`src/rtl/uart_pkg.sv`:
```
// ============================================================================
// Module      : uart_pkg
// Description : Shared types and constants for the UART receiver slice.
//               Holds the receiver state enum and the default payload width.
//               Optional feature macro: UART_RX_PARITY_EN (adds RX_PARITY).
// Revision    : 1.0 - initial release
// ============================================================================
`default_nettype none

package uart_pkg;

  // Default payload width for a frame.
  localparam int unsigned UART_DATA_BITS_DEF = 8;

  // Receiver FSM states.
  typedef enum logic [2:0] {
    RX_IDLE      = 3'd0,
    RX_START     = 3'd1,
    RX_DATA      = 3'd2,
`ifdef UART_RX_PARITY_EN
    RX_PARITY    = 3'd5,
`endif
    RX_STOP      = 3'd3,
    RX_WAIT_IDLE = 3'd4
  } rx_state_e;

endpackage

`default_nettype wire

```
`src/rtl/uart_sync2.sv`:
```
// ============================================================================
// Module      : uart_sync2
// Description : Two-flop synchronizer for a single asynchronous bit.
//               Both flops reset to 1 so an idle-high line looks idle
//               immediately after reset.
// Ports       : clk  - system clock (rising edge)
//               rst  - synchronous active-high reset
//               d_i  - asynchronous input
//               q_o  - synchronized output (2 cycles of latency)
// Revision    : 1.0 - initial release
// ============================================================================
`default_nettype none

module uart_sync2 (
  input  logic clk,
  input  logic rst,
  input  logic d_i,
  output logic q_o
);

  logic meta_q;
  logic sync_q;

  always_ff @(posedge clk) begin
    if (rst) begin
      meta_q <= 1'b1;
      sync_q <= 1'b1;
    end else begin
      meta_q <= d_i;
      sync_q <= meta_q;
    end
  end

  assign q_o = sync_q;

endmodule

`default_nettype wire

```
`src/rtl/uart_receiver.sv`:
```
// ============================================================================
// Module      : uart_receiver
// Description : UART receiver with start-bit validation at mid bit, LSB-first
//               data sampling, stop-bit check and line-break recovery.
//               Optional feature macro: UART_RX_PARITY_EN (even parity bit
//               between data and stop, adds parity_err output).
// Parameters  : CLOCKS_PER_PULSE - system clocks per bit (even, >= 4)
//               DATA_BITS        - payload bits per frame (>= 2)
// Ports       : clk        - system clock (rising edge)
//               rst        - synchronous active-high reset
//               rx         - asynchronous serial input, idle high
//               data_out   - last correctly received word
//               data_valid - one-cycle pulse when data_out updates
//               rx_busy    - high while a frame is in progress
//               frame_err  - one-cycle pulse when the stop bit samples low
//               parity_err - (parity build only) pulses with data_valid on
//                            parity mismatch
// Revision    : 1.0 - initial release
// ============================================================================
`default_nettype none

module uart_receiver
  import uart_pkg::*;
#(
  parameter int unsigned CLOCKS_PER_PULSE = 16,
  parameter int unsigned DATA_BITS        = UART_DATA_BITS_DEF
) (
  input  logic                 clk,
  input  logic                 rst,
  input  logic                 rx,
  output logic [DATA_BITS-1:0] data_out,
  output logic                 data_valid,
  output logic                 rx_busy,
  output logic                 frame_err
`ifdef UART_RX_PARITY_EN
  ,
  output logic                 parity_err
`endif
);

  localparam int unsigned CNT_W = $clog2(CLOCKS_PER_PULSE);
  localparam int unsigned IDX_W = $clog2(DATA_BITS);

  localparam logic [CNT_W-1:0] CNT_HALF = CNT_W'(CLOCKS_PER_PULSE / 2 - 1);
  localparam logic [CNT_W-1:0] CNT_LAST = CNT_W'(CLOCKS_PER_PULSE - 1);
  localparam logic [IDX_W-1:0] IDX_LAST = IDX_W'(DATA_BITS - 1);

  logic                 rx_s;
  rx_state_e            state_q;
  logic [CNT_W-1:0]     cnt_q;
  logic [CNT_W-1:0]     cnt_d;
  logic [IDX_W-1:0]     idx_q;
  logic [DATA_BITS-1:0] shift_q;
  logic [DATA_BITS-1:0] data_q;
  logic                 valid_q;
  logic                 busy_q;
  logic                 ferr_q;
`ifdef UART_RX_PARITY_EN
  logic                 perr_q;
  logic                 perr_pend_q;
`endif

  uart_sync2 u_sync (
    .clk (clk),
    .rst (rst),
    .d_i (rx),
    .q_o (rx_s)
  );

  // Bit-period counter advances 0..CLOCKS_PER_PULSE-1 and wraps.
  assign cnt_d = (cnt_q == CNT_LAST) ? '0 : cnt_q + 1'b1;

  always_ff @(posedge clk) begin
    if (rst) begin
      state_q     <= RX_IDLE;
      cnt_q       <= '0;
      idx_q       <= '0;
      shift_q     <= '0;
      data_q      <= '0;
      valid_q     <= 1'b0;
      busy_q      <= 1'b0;
      ferr_q      <= 1'b0;
`ifdef UART_RX_PARITY_EN
      perr_q      <= 1'b0;
      perr_pend_q <= 1'b0;
`endif
    end else begin
      valid_q <= 1'b0;
      ferr_q  <= 1'b0;
`ifdef UART_RX_PARITY_EN
      perr_q  <= 1'b0;
`endif
      case (state_q)
        RX_IDLE: begin
          if (!rx_s) begin
            state_q <= RX_START;
            cnt_q   <= '0;
            busy_q  <= 1'b1;
          end
        end

        // Re-check the line at the middle of the start bit; a high level
        // there means the falling edge was a glitch.
        RX_START: begin
          if (cnt_q == CNT_HALF) begin
            cnt_q <= '0;
            idx_q <= '0;
            if (!rx_s) begin
              state_q <= RX_DATA;
            end else begin
              state_q <= RX_IDLE;
              busy_q  <= 1'b0;
            end
          end else begin
            cnt_q <= cnt_d;
          end
        end

        // Sampling one full bit period after mid-start lands mid-bit.
        RX_DATA: begin
          cnt_q <= cnt_d;
          if (cnt_q == CNT_LAST) begin
            shift_q <= {rx_s, shift_q[DATA_BITS-1:1]};
            idx_q   <= idx_q + 1'b1;
            if (idx_q == IDX_LAST) begin
`ifdef UART_RX_PARITY_EN
              state_q <= RX_PARITY;
`else
              state_q <= RX_STOP;
`endif
            end
          end
        end

`ifdef UART_RX_PARITY_EN
        // Even parity: data bits XOR parity bit must be zero.
        RX_PARITY: begin
          cnt_q <= cnt_d;
          if (cnt_q == CNT_LAST) begin
            perr_pend_q <= ^{shift_q, rx_s};
            state_q     <= RX_STOP;
          end
        end
`endif

        // Returning to IDLE at mid-stop leaves half a bit of margin for a
        // back-to-back start edge.
        RX_STOP: begin
          cnt_q <= cnt_d;
          if (cnt_q == CNT_LAST) begin
            if (rx_s) begin
              data_q  <= shift_q;
              valid_q <= 1'b1;
`ifdef UART_RX_PARITY_EN
              perr_q  <= perr_pend_q;
`endif
              state_q <= RX_IDLE;
              busy_q  <= 1'b0;
            end else begin
              ferr_q  <= 1'b1;
              state_q <= RX_WAIT_IDLE;
            end
          end
        end

        // Hold off until the line is released after a break.
        RX_WAIT_IDLE: begin
          if (rx_s) begin
            state_q <= RX_IDLE;
            busy_q  <= 1'b0;
          end
        end

        default: begin
          state_q <= RX_IDLE;
          busy_q  <= 1'b0;
        end
      endcase
    end
  end

  assign data_out   = data_q;
  assign data_valid = valid_q;
  assign rx_busy    = busy_q;
  assign frame_err  = ferr_q;
`ifdef UART_RX_PARITY_EN
  assign parity_err = perr_q;
`endif

endmodule

`default_nettype wire

```
`config.mk`:
```
export PLATFORM = asap7
export DESIGN_NAME = uart_receiver
export DESIGN_NICKNAME = d
export VERILOG_FILES = /design/src/rtl/uart_pkg.sv /design/src/rtl/uart_sync2.sv /design/src/rtl/uart_receiver.sv
export SDC_FILE = /design/constraint.sdc
export NUM_CORES = 1
export LEC_CHECK = 0
export BUFFER_PORTS_ARGS = -buffer_cell BUFx2_ASAP7_75t_R
export CAP_MARGIN = 10
export CORE_UTILIZATION = 25
export CORNER = TC
export CTS_BUF_LIST = BUFx2_ASAP7_75t_R BUFx4_ASAP7_75t_R BUFx8_ASAP7_75t_R
export DETAILED_ROUTE_END_ITERATION = 7
export SLEW_MARGIN = 15
export SYNTH_ARGS = -nofsm -noshare
export SYNTH_HDL_FRONTEND = slang
export SYNTH_SLANG_ARGS = --single-unit
```
`constraint.sdc`:
```
# times in ps, capacitances in fF
create_clock -name clk -period 286 [get_ports clk]
set_clock_uncertainty 20 [all_clocks]
set_input_delay 85.8 -clock clk [delete_from_list [all_inputs] [get_ports clk]]
set_output_delay 85.8 -clock clk [all_outputs]
set_load 0.5 [all_outputs]
```
# After elaboration in Yosys (flattened, before gate mapping)
# Index checks and enable logic that the tools add are counted.
[op_classes]
add_sub_neg = 2
eq_ne = 13
mux = 23
bitwise = 3
reduce_logical = 11
[ops]
columns = ["op", "count"]
rows = [
  ["$mux W3", 9],
  ["$pmux W3 S5", 1],
  ["$mux W4", 3],
  ["$pmux W4 S3", 1],
  ["$ne A2 B2 Y1 const B", 5],
  ["$eq A3 B2 Y1 const B", 2],
  ["$eq A3 B3 Y1 const B", 2],
  ["$mux W1", 6],
  ["$pmux W3 S2", 1],
  ["$reduce_and A3 Y1", 2],
  ["$reduce_and A6 Y1", 1],
  ["$pmux W1 S5", 1],
  ["$add A4 B1 Y4 const B", 1],
  ["$eq A4 B3 Y1 const B", 1],
  ["$eq A4 B4 Y1 const B", 1],
  ["$reduce_and A2 Y1", 2],
  ["$reduce_and A4 Y1", 1],
  ["$add A3 B1 Y3 const B", 1],
  ["$eq A3 B1 Y1 const B", 1],
  ["$logic_not A3 Y1", 1],
  ["$not A1 Y1", 3],
  ["$reduce_bool A3 Y1", 1],
  ["$reduce_or A3 Y1", 1],
  ["$mux W2", 1],
  ["other kinds (3)", 3],
]
[word_totals]
register_bits = 31

# Longest topological paths before layout
# Gate-level depths: netlist (run 1).
[logic_depth]
word_depth = 4
depth_mapped = 7
depth_no_buf = 5

# Cells and area by module
# Synthesis (run 1) repeated with hierarchy kept, for this count alone.
[unflattened]
hier_cells = 170
area_unflattened_um2 = 21.695
[modules_own_cells]
columns = ["mod", "instances", "cells_each", "area_each_um2"]
rows = [
  ["uart_receiver", 1, 164, 20.689],
  ["uart_sync2", 1, 6, 1.006],
]

# Least setup slack after synthesis (run 1)
# No wires, ideal clock.
[synth_timing]
path_type = "register to register"
from = "register cnt_q[1]"
to = "register data_q[6], in the netlist data_out[6]"
setup_time_ps = 20.1
t_arrival_ps = 252.0
required_ps = 245.9
setup_slack_ps = -6.1
stages_incl_launch_ff = 7
n_path_buf = 2
synth_period_minus_slack_ps = 292.1
cell_sequence = "DFFHQNx1 OR4x2 OR5x1 BUFx6f BUFx12f NAND2x1 OA211x2"
[synth_between]
elab_chain_len = 2
[synth_rtl]
columns = ["element", "line", "text"]
rows = [
  ["start, declared", "uart_receiver.sv:50", "logic [CNT_W-1:0] cnt_q;"],
  ["start signal, assigned", "uart_receiver.sv:115", "cnt_q <= cnt_d;"],
  ["start signal, assigned", "uart_receiver.sv:121", "cnt_q <= cnt_d;"],
  ["start signal, assigned", "uart_receiver.sv:149", "cnt_q <= cnt_d;"],
  ["$eq A4 B4 Y1", "uart_receiver.sv:150", "if (cnt_q == CNT_LAST) begin"],
  ["$reduce_and A3 Y1 (no source line)", "-", ""],
  ["end signal, assigned", "uart_receiver.sv:152", "data_q <= shift_q;"],
  ["end, declared", "uart_receiver.sv:54", "logic [DATA_BITS-1:0] data_q;"],
]
# No other way between the ends.
# A chain may end at the register's enable or synchronous reset.

# Worst setup path in the final report (run 1)
[layout_timing]
from = "register cnt_q[2]"
to = "register data_q[4], in the netlist data_out[4]"
# The elaborated chain is that of the path after synthesis.

==> results.md, run 1 <==
* Max-cap violations at 0
* Sequential fraction of the synthesis area at 41.64%
* GRT overflow at 0
* Post-route minimum period at 273.0 ps
* Setup TNS at 0 ps
* Vias in the first global route at 1,280
* Drt via density at 5.388
* GR Util All Layers at 3.499%
* Endpoints failing setup at 0
* Most common library cells after synthesis: DFFHQNx1, INVx1, NAND2x1, OA211x2
* Cell Area, Synth at 21.71 sq um
* Syn-to-layout area delta at 16.92%
* Yosys cell types at 25
* Worst-case reg-to-reg path depth at 5
* Max-slew violations at 0
* Hold path cells at 1
* Synthesized-area fraction occupied by adder cells at 0%
* Cells after Synth at roughly 170
* Largest net degree at the start of global routing at 20
* Top post-synthesis cells by area: DFFHQNx1, NAND2x1, OA211x2
* Status: finished, final reports clean
* Routed WL at 337 um
* Worst path arrival time at ~290 ps
* Clock Sinks at 31
* Worst reg2reg path startpoint: cnt_q[2]$_SDFFE_PP0P_
* Share of layout cells above drive strength 1 at 36.41%
* Initial drt markers at 60
* Vias at 1,417
* Syn_area_per_cell at 0.1270 sq um
* Pleak at 24.28 nW
* FFs w/ async S/R, synth at 0%
* Synth top area share at 41.64%
* Htree depth at 2
* Placement Rows at 34
* Cell taking the most area after synthesis: DFFHQNx1
* Pre-CTS WS at 14.56 ps
* Post-synthesis compound-gate area fraction at 20.95%
* Fin nets at approximately 200
* Core area at 85.26 sq um
* Count leader, synth: DFFHQNx1
* Main combinational cell family by area after synthesis: simple AND/OR/NAND/NOR gates
* Area share of and/or/nand/nor cells after synthesis at ~25%
* Final HPWL DP at 243 um
* Drt drc at 0
* Clock Pin Slew Worst Setup and Hold Paths at 32 ps
* Setup ws final at 12.95 ps
* Post-CTS setup buffers at 0
* Main synth FF type: DFFHQNx1
* Crit end category: flip-flop
* RR Endpoint: data_out[4]$_SDFFE_PP0P_
* Hold Buf Count CTS at 0
* Die X at between 10 and 15 um
* Fraction of synthesized cell area in xor and xnor cells at 1.478%
* Pwr per Cell Area at about 11,000 nW/um^2
* Max IR drop VDD at 2263 uV
* Post-CTS sizing at 0
* Syn nets at 174
* CP max FO at 13
* Fillers at around 400
* First-pass GRT wire length at 567 um
* Slew headroom at 80.27%
* CTS tree: done
* Yosys reg bits at 31
* Routed len/inst at 1.281 um
* RSZ-0062 raised after global routing: false
* Final Instance Count excl. Fillers at 263
* Synth Warn # at 1
* First-pass DRT Iterations at 2
* Reg2reg setup slack at around 13 ps
* GP Congestion at 0.4910
* Worst Hold Class: reg -> reg
* Hold Crit Start: u_sync.meta_q$_SDFF_PP1_
* WL M4 at 28 um
* Port bufs at 13
* M2 WL at approximately 160 um
* Die area at 128.1 sq um
* Least-Margin Pin Slew at 63.13 ps
* Fmax at 3662 MHz
* Cts bufs inserted at 5
* Root Driver: BUFx2
* Hold Path End: u_sync.q_o$_SDFF_PP1_
* WL M3 at 138 um
* Post-route ant nets at 0
* I/O Pins at 14
* Fin. Hold Viols at 0
* Type of origin of the critical path: flip-flop
* Worst-skew pair later-pin latency at 51 ps
* Starting Density at around 25%
* # diodes at 0
* Final Cycle Share at 95.47%
* Required @ worst endpoint at just over 300 ps
* Clock Path Buffers at 2
* Die Height at 11.32 um
* CP Class: reg -> reg
* DP Cell Count at roughly 260
cells by family (layout without fill, tap and decap cells):
kind of cell	after synthesis	in the layout
and+or+nand+nor	60	60
AOI/OAI and AO/OA	39	39
buffers and inverters	39	63
DFF	31	31
xor gates and xnor gates	2	2
where the power goes:
part | switching, mW | leakage (nW) | internal, mW
registers | 0.00406 | 6.80 | 0.135
logic | 0.0333 | 16.9 | 0.0285
clock network | 0.0463 | 0.563 | 0.0241
critical path: stages, from the launching register on:
cell	delay, ps
DFFHQNx1	59
OR4x2	53
OR5x1	51
BUFx3	34
NAND2x1	15
OA211x2	27
stage by stage:
step	power, mW	hold WS (ps)	utilization [%]	cell area (sq um)
detailed placement	0.2063	26.70	29.09	24.80
global route	0.2810	26.24	29.77	25.38
finish	0.2713	24.02	29.77	25.38
CTS	0.2729	24.29	29.77	25.38
floorplan	0.1987	25.68	-	21.77
global placement	0.2064	26.31	29.09	24.80
cells in the final DEF (no fill, tap or decap):
cell / instances
NOR3x1: 1
AO32x1: 1
NAND2x1: 23
INVx1: 29
AND3x1: 8
OA21x2: 6
AO21x1: 4
NOR2x1: 5
XOR2x2: 2
OAI21x1: 5
AND4x1: 2
BUFx2: 19
AOI221x1: 2
NAND2x2: 1
AND2x2: 8
OAI22x1: 1
OA211x2: 16
AOI21x1: 4
OR3x1: 6
BUFx6f: 1
OR2x2: 3
OR4x2: 1
BUFx3: 12
DFFHQNx1: 31
INVx3: 2
OR5x1: 2
cell type report:
class,instances,area (sq um),area share [%]
inverters,29,1.268,4.997
flip-flops and latches,31,9.040,35.61
multi-input cells,101,10.37,40.84
repair buffers,26,2.143,8.443
clock buffers,6,0.4374,1.723
clock inverters,2,0.1458,0.5744
well taps,68,1.983,7.812
worst max path at each step:
stage | cells after the start | start | end | slack [ps]
6_report | 5 | cnt_q[2]$_SDFFE_PP0P_ | data_out[4]$_SDFFE_PP0P_ | 13
3_5_place_dp | 5 | cnt_q[2]$_SDFFE_PP0P_ | data_out[5]$_SDFFE_PP0P_ | 15
4_1_cts | 6 | cnt_q[0]$_SDFFE_PP0P_ | state_q[0]$_SDFFE_PP0P_ | 13
3_3_place_gp | 6 | cnt_q[0]$_SDFFE_PP0P_ | state_q[0]$_SDFFE_PP0P_ | 18
5_1_grt | 6 | cnt_q[0]$_SDFFE_PP0P_ | state_q[0]$_SDFFE_PP0P_ | 3
2_1_floorplan | 7 | cnt_q[0]$_SDFFE_PP0P_ | data_out[6]$_SDFFE_PP0P_ | -5
routing by layer:
layer	vias to the layer above	track usage, %	part of all wire (%)
M2	743	8.224	46
M7	-	0	0
M5	0	1.865	4.2
M3	55	5.808	41
M1	608	-	-
M4	11	1.478	8.3
M6	0	0	0
sequential cells by signal, summed over array words and instances (netlist names):
signal / count
shift_q: 8
data_out: 8
idx_q: 3
data_valid: 1
frame_err: 1
state_q: 3
rx_busy: 1
u_sync.meta_q: 1
u_sync.q_o: 1
cnt_q: 4
(Power assumes the default switching activity.)
==> inputs of run 2 (changes only) <==
--- a/config.mk
+++ b/config.mk
@@ -11,6 +11,8 @@
 export CORNER = TC
 export CTS_BUF_LIST = BUFx2_ASAP7_75t_R BUFx4_ASAP7_75t_R BUFx8_ASAP7_75t_R
 export DETAILED_ROUTE_END_ITERATION = 7
+export PLACE_DENSITY_LB_ADDON = 0.2
+export RECOVER_POWER = 50
 export SLEW_MARGIN = 15
 export SYNTH_ARGS = -nofsm -noshare
 export SYNTH_HDL_FRONTEND = slang
==> run 2 against run 1 <==
Critical path depth rose by 1. Flip-flop and latch count did not move. Worst setup slack improved by 1.2 ps. Cell count down 0.38%. Utilization down 0.17 points. Maximum frequency is 0.46% higher. Non-clock buffer count is 1 lower. Largest power group unchanged.
==> results.md, run 2 (same netlist as run 1, synthesis figures left out) <==
* Crit path to: data_out[7]$_SDFFE_PP0P_
* Multi-input logic area at 10.37 sq um
* Sequential Power Share at 50.8%
* Fin. Hold Viols at 0
* Worst Hold Class: reg -> reg
* Least-Margin Pin Slew at 63.24 ps
* Pwr per Cell Area at 10,750 nW/um^2
* Worst-skew pair later-pin latency at 51 ps
* First-pass GRT wire length at 586 um
* Vias at 1,376
* Drt drc at 0
* Root Driver: BUFx2
* Comb power frac at a little under a quarter
* Type of origin of the critical path: flip-flop
* Final HPWL DP at ~250 um
* Clk pwr share at 25.7%
* Power Internal at 187.2 uW
* Clock Pin Slew Worst Setup and Hold Paths at 31 ps
* GRT overflow at 0
* Routed WL at 347 um
* Placement Rows at 34
* Most frequent cells in the layout: DFFHQNx1, INVx1, NAND2x1, BUFx2, OA211x2
* DP Cell Count at 254
* Critical path's top delay family: buffers and inverters
* Crit end category: flip-flop
* RSZ-0062 raised after global routing: false
* Post-CTS setup buffers at 0
* Final Instance Count excl. Fillers at 262
* Slowest cell delay on critical path at 60 ps
* Max-slew violations at 0
* Pleak at around 24 nW
* WL M4 at 24 um
* CP max FO at 17
* # diodes at 0
* Core Util, Final at 29.60%
* Htree depth at 2
* Post-route ant nets at 0
* Endpoints failing setup at 0
* WP depth at 6
* Setup TNS at 0 ps
* Post-route minimum period at 271.8 ps
* Post-CTS sizing at 0
* Fin nets at 196
* Fin Hold WS at 25.63 ps
* CP Class: reg -> reg
* Cts bufs inserted at 5
* Port bufs at 13
* Critical-path cell list: BUFx2, INVx1, OR5x1, BUFx6f, NAND2x1, OA211x2
* Clock Sinks at 31
* Fmax at about 3700 MHz
* Most common cell after layout, fill and taps aside: DFFHQNx1
* Worst path arrival time at between 200 and 300 ps
* Worst reg2reg path startpoint: state_q[2]$_SDFFE_PP0P_
* Sw Share at ~31%
* Syn-to-layout area delta at 16.25%
* Starting Density at 25.46%
* Vias in the first global route at 1,270
* Psw at 84.14 uW
* Worst-case reg-to-reg path depth at 6
* Worst Setup SP: state_q[2]$_SDFFE_PP0P_
* Die area at 128.1 sq um
* Routed len/inst at ~1.3 um
* Initial drt markers at 69
* PnR Total Power at 271.4 uW
* FF+latch area at 9.040 sq um
* Final Cycle Share at 95.04%
* Die Height at 11.32 um
* Required @ worst endpoint at 306 ps
* Largest net degree at the start of global routing at 21
* GP Congestion at 0.5131
* CP max-delay cell: DFFHQNx1
* CTS tree: done
* Share of layout cells above drive strength 1 at between 30% and 40%
* RR Endpoint: data_out[7]$_SDFFE_PP0P_
* WL M3 at 152 um
* Hold path cells at 1
* Fillers at 413
* Reg2reg setup slack at between 10 and 15 ps
* Max IR drop VDD at 2459 uV
* Slew headroom at 80.24%
* Hold Buf Count CTS at 0
* Core area at 85.26 sq um
* WP buf/inv at 3
* Drt via density at 5.252
* Die X at about 11 um
* Clock Path Buffers at 2
* GR Util All Layers at 3.619%
* Max-cap violations at 0
* M2 WL at 159 um
* First-pass DRT Iterations at 2
* I/O Pins at 14
* Status: finished, final reports clean
## run 2: power groups by stage
| stage | sequential [mW] | clock (mW) | combinational [mW] |
|---|---|---|---|
| 6_report | 0.138 | 0.0698 | 0.0637 |
| 5_1_grt | 0.138 | 0.0756 | 0.0668 |
| 4_1_cts | 0.138 | 0.0716 | 0.0637 |
| 3_5_place_dp | 0.144 | 0 | 0.0635 |
| 3_3_place_gp | 0.144 | 0 | 0.0645 |
| 2_1_floorplan | 0.145 | 0 | 0.0533 |
## run 2: worst min-delay path by stage
| stage | endpoint | slack [ps] | startpoint |
|---|---|---|---|
| 2_1_floorplan | u_sync.q_o$_SDFF_PP1_ | 26 | u_sync.meta_q$_SDFF_PP1_ |
| 3_3_place_gp | u_sync.q_o$_SDFF_PP1_ | 27 | u_sync.meta_q$_SDFF_PP1_ |
| 3_5_place_dp | u_sync.q_o$_SDFF_PP1_ | 27 | u_sync.meta_q$_SDFF_PP1_ |
| 4_1_cts | u_sync.q_o$_SDFF_PP1_ | 26 | u_sync.meta_q$_SDFF_PP1_ |
| 5_1_grt | u_sync.q_o$_SDFF_PP1_ | 27 | u_sync.meta_q$_SDFF_PP1_ |
| 6_report | u_sync.q_o$_SDFF_PP1_ | 26 | u_sync.meta_q$_SDFF_PP1_ |
## run 2: final cells by class
cell class	instances	area share, %
multi-input combinational	101	41.07
sequential	31	35.82
timing repair buffer	25	7.914
tap	68	7.857
inverter	29	5.026
clock buffer	6	1.733
clock inverter	2	0.5777
## run 2: layer usage
metal  vias up  part of all wire [%]  global-route usage (%)
M1         606                     -                       -
M2         718                    46                   8.787
M3          42                    44                   6.080
M4          10                   6.9                   1.510
M5           0                   3.2                   1.532
M6           0                     0                       0
M7           -                     0                       0
## run 2: per-stage QoR
| step | instance area, sq um | setup WS (ps) |
|---|---|---|
| after floorplan | 21.77 | -4.729 |
| after global placement | 24.83 | 23.44 |
| after detailed placement | 24.83 | 21.46 |
| after CTS | 25.41 | 16.51 |
| after global routing | 25.24 | 5.127 |
| final | 25.24 | 14.20 |
==> inputs of run 3 (changes only) <==
--- a/config.mk
+++ b/config.mk
@@ -5,6 +5,7 @@
 export SDC_FILE = /design/constraint.sdc
 export NUM_CORES = 1
 export LEC_CHECK = 0
+export ABC_AREA = 1
 export BUFFER_PORTS_ARGS = -buffer_cell BUFx2_ASAP7_75t_R
 export CAP_MARGIN = 10
 export CORE_UTILIZATION = 25
@@ -13,6 +14,7 @@
 export DETAILED_ROUTE_END_ITERATION = 7
 export PLACE_DENSITY_LB_ADDON = 0.2
 export RECOVER_POWER = 50
+export REMOVE_ABC_BUFFERS = 1
 export SLEW_MARGIN = 15
 export SYNTH_ARGS = -nofsm -noshare
 export SYNTH_HDL_FRONTEND = slang
==> constraint.sdc (replaced) <==
# times in ps, capacitances in fF
create_clock -name clk -period 233 [get_ports clk]
set_clock_uncertainty 20 [all_clocks]
set_input_delay 69.9 -clock clk [delete_from_list [all_inputs] [get_ports clk]]
set_output_delay 69.9 -clock clk [all_outputs]
set_load 0.5 [all_outputs]
==> run 3 against run 2 <==
The flow now finishes with violations (setup timing). Cell count grew 18%. Non-clock buffer count increased by 28. Wire length rose by 20%. Critical path type unchanged.
==> results.md, run 3 <==
* Status: finished, violations left
* Failing checks: setup timing
* Htree depth at 2
* Most frequent cells in the layout: BUFx3, DFFHQNx1, INVx1, OA21x2, AOI21x1
* Post-route minimum period at around 250 ps
* FFs w/ async S/R, synth at 0%
* Area post-placement at about 28 sq um
* Routed len/inst at 1.351 um
* Sequential fraction of the synthesis area at 38.80%
* GRT overflow at 0
* Count leader, synth: INVx1
* Routed WL at 416 um
* Cell Area, Synth at 23.30 sq um
* CP Class: reg -> reg
* Final Instance Count excl. Fillers at 308
* Slew headroom at 79.88%
* CP max FO at 6
* Post-route ant nets at 0
* Vias at 1,613
* Worst path arrival time at 264 ps
* I/O Pins at 14
* Main combinational cell family by area after synthesis: compound AO/OA/AOI/OAI gates
* Share of layout cells above drive strength 1 at 48.32%
* Core Util, Final at 33.48%
* Root Driver: BUFx2
* Final instance area at approximately 30 sq um
* Pwr per Cell Area at between 10,000 and 15,000 nW/um^2
* Least-Margin Pin Slew at 64.37 ps
* Yosys cell types at 27
* CTS tree: done
* Die X at between 10 and 15 um
* # diodes at 0
* Fraction of synthesized cell area in xor and xnor cells at 0.6884%
* Drt via density at 5.237
* Core area at 90.83 sq um
* Fmax at 4051 MHz
* Area share of and/or/nand/nor cells after synthesis at around 21%
* Yosys reg bits at 31
* Cts bufs inserted at 5
* Type of origin of the critical path: flip-flop
* GR Util All Layers at 4.055%
* PnR Total Power at 312.1 uW
* Cell taking the most area after synthesis: DFFHQNx1
* Setup ws final at -13.84 ps
* Fin nets at 240
* Most common library cells after synthesis: INVx1, DFFHQNx1, OA21x2, AOI21x1, OAI21x1
* First-pass DRT Iterations at 4
* Die area at 135.8 sq um
* Max IR drop VDD at 2189 uV
* Synth top area share at roughly two fifths
* DP Cell Count at 285
* Synthesized-area fraction occupied by adder cells at 0%
* Max-slew violations at 0
* Synth Warn # at 1
* Top routing layer in use: M5
* Starting Density at 25.65%
* Drt drc at 0
* Fin. Hold Viols at 0
* Final Cycle Share at 105.9%
* Initial drt markers at 22
* Port bufs at 13
* M2 WL at between 150 and 200 um
* Crit end category: flip-flop
* Cells after Synth at about 180
* Most common cell after layout, fill and taps aside: BUFx3
* First-pass GRT wire length at 694 um
* Syn_area_per_cell at 0.1280 sq um
* Clock Path Buffers at 2
* Top post-synthesis cells by area: DFFHQNx1, OA21x2, AOI21x1
* Worst-skew pair later-pin latency at 53 ps
* Max-cap violations at 0
* Hold Buf Count CTS at 0
* Die Height at approximately 12 um
* Clock Sinks at 31
* Main synth FF type: DFFHQNx1
* GP Congestion at 0.5084
* Pleak at 32.92 nW
* RSZ-0062 raised after global routing: true
* Largest net degree at the start of global routing at 17
* Final HPWL DP at 296.5 um
* Syn-to-layout area delta at 30.54%
* Worst Hold Class: in -> reg
* WL M3 at 194 um
* WL M4 at 21 um
* Placement Rows at 35
* Vias in the first global route at 1,574
* Pre-CTS WS at -22.61 ps
* Post-synthesis compound-gate area fraction at 28.35%
* Required @ worst endpoint at 250 ps
* Clock Pin Slew Worst Setup and Hold Paths at 34 ps
* Endpoints failing setup at 23
[run 3: cell types whose count changed in the layout (fill, tap and decap cells not counted), sizes merged, moves of 3 or more]
cell and change:
INV +10, NAND2 -8, OA21 +19, OAI21 +5, BUF +27, OA211 -15, NAND3 +4, AOI21 +13
NOR2 +8, OR3 -4, AND2 -6, AO21 +3
[run 3: final cells by class]
type                    instances  area [sq um]
clock inverters                 3        0.2333
repair buffers                 53         4.913
clock buffers                   5        0.3645
multi-input cells             108         11.90
fillers                       463         60.42
inverters                      38         1.925
well taps                      70         2.041
flip-flops and latches         31         9.040
[run 3: stage by stage]
step,hold WS (ps),TNS [ps]
2_1_floorplan,25.68,-825.6
3_3_place_gp,26.32,-332.3
3_5_place_dp,26.47,-365.4
4_1_cts,11.78,-221.6
5_1_grt,10.56,-467.9
6_report,14.60,-205.4
[run 3: cell families (layout without fill, tap and decap cells)]
logic type | count (synthesis) | in the layout
compound gates | 61 | 61
xor+xnor | 1 | 1
buf+inv | 45 | 99
flops | 31 | 31
simple gates | 44 | 46
[run 3: worst max-delay path, stage by stage (launching register included)]
cell	delay, ps
DFFHQNx1	72
INVx3	14
NAND2x2	15
NOR2x2	23
NAND2x2	32
INVx6	12
OR3x1	29
AOI21x1	12
[run 3: what timing repair did]
action / CTS / global route
gates cloned: 2 / 0
gates resized for setup: 14 / 4
setup buffers: 10 / 3
setup endpoints to repair: 35 / 37
pin swaps: 16 / 5
[run 3: final timing paths]
path | from | endpoint | slack, ps | cells after the start
worst max-delay path | cnt_q[0]$_SDFFE_PP0P_ | idx_q[1]$_SDFFE_PP0P_ | -14 | 7
worst min-delay path | rx | u_sync.meta_q$_SDFF_PP1_ | 15 | 2
worst max register to register | cnt_q[0]$_SDFFE_PP0P_ | idx_q[1]$_SDFFE_PP0P_ | -14 | 7
worst min register to register | u_sync.meta_q$_SDFF_PP1_ | u_sync.q_o$_SDFF_PP1_ | 25 | 1
[run 3: report_power, final]
group | internal, mW | switching (mW)
combinational | 0.0277 | 0.0320
sequential | 0.161 | 0.00329
clock | 0.0271 | 0.0609
total | 0.216 | 0.0962
[run 3: metal layers]
layer / track usage, % / vias up
M1: - / 690
M2: 9.093 / 866
M3: 7.908 / 44
M4: 1.064 / 13
M5: 1.714 / 0
M6: 0 / 0
M7: 0 / -
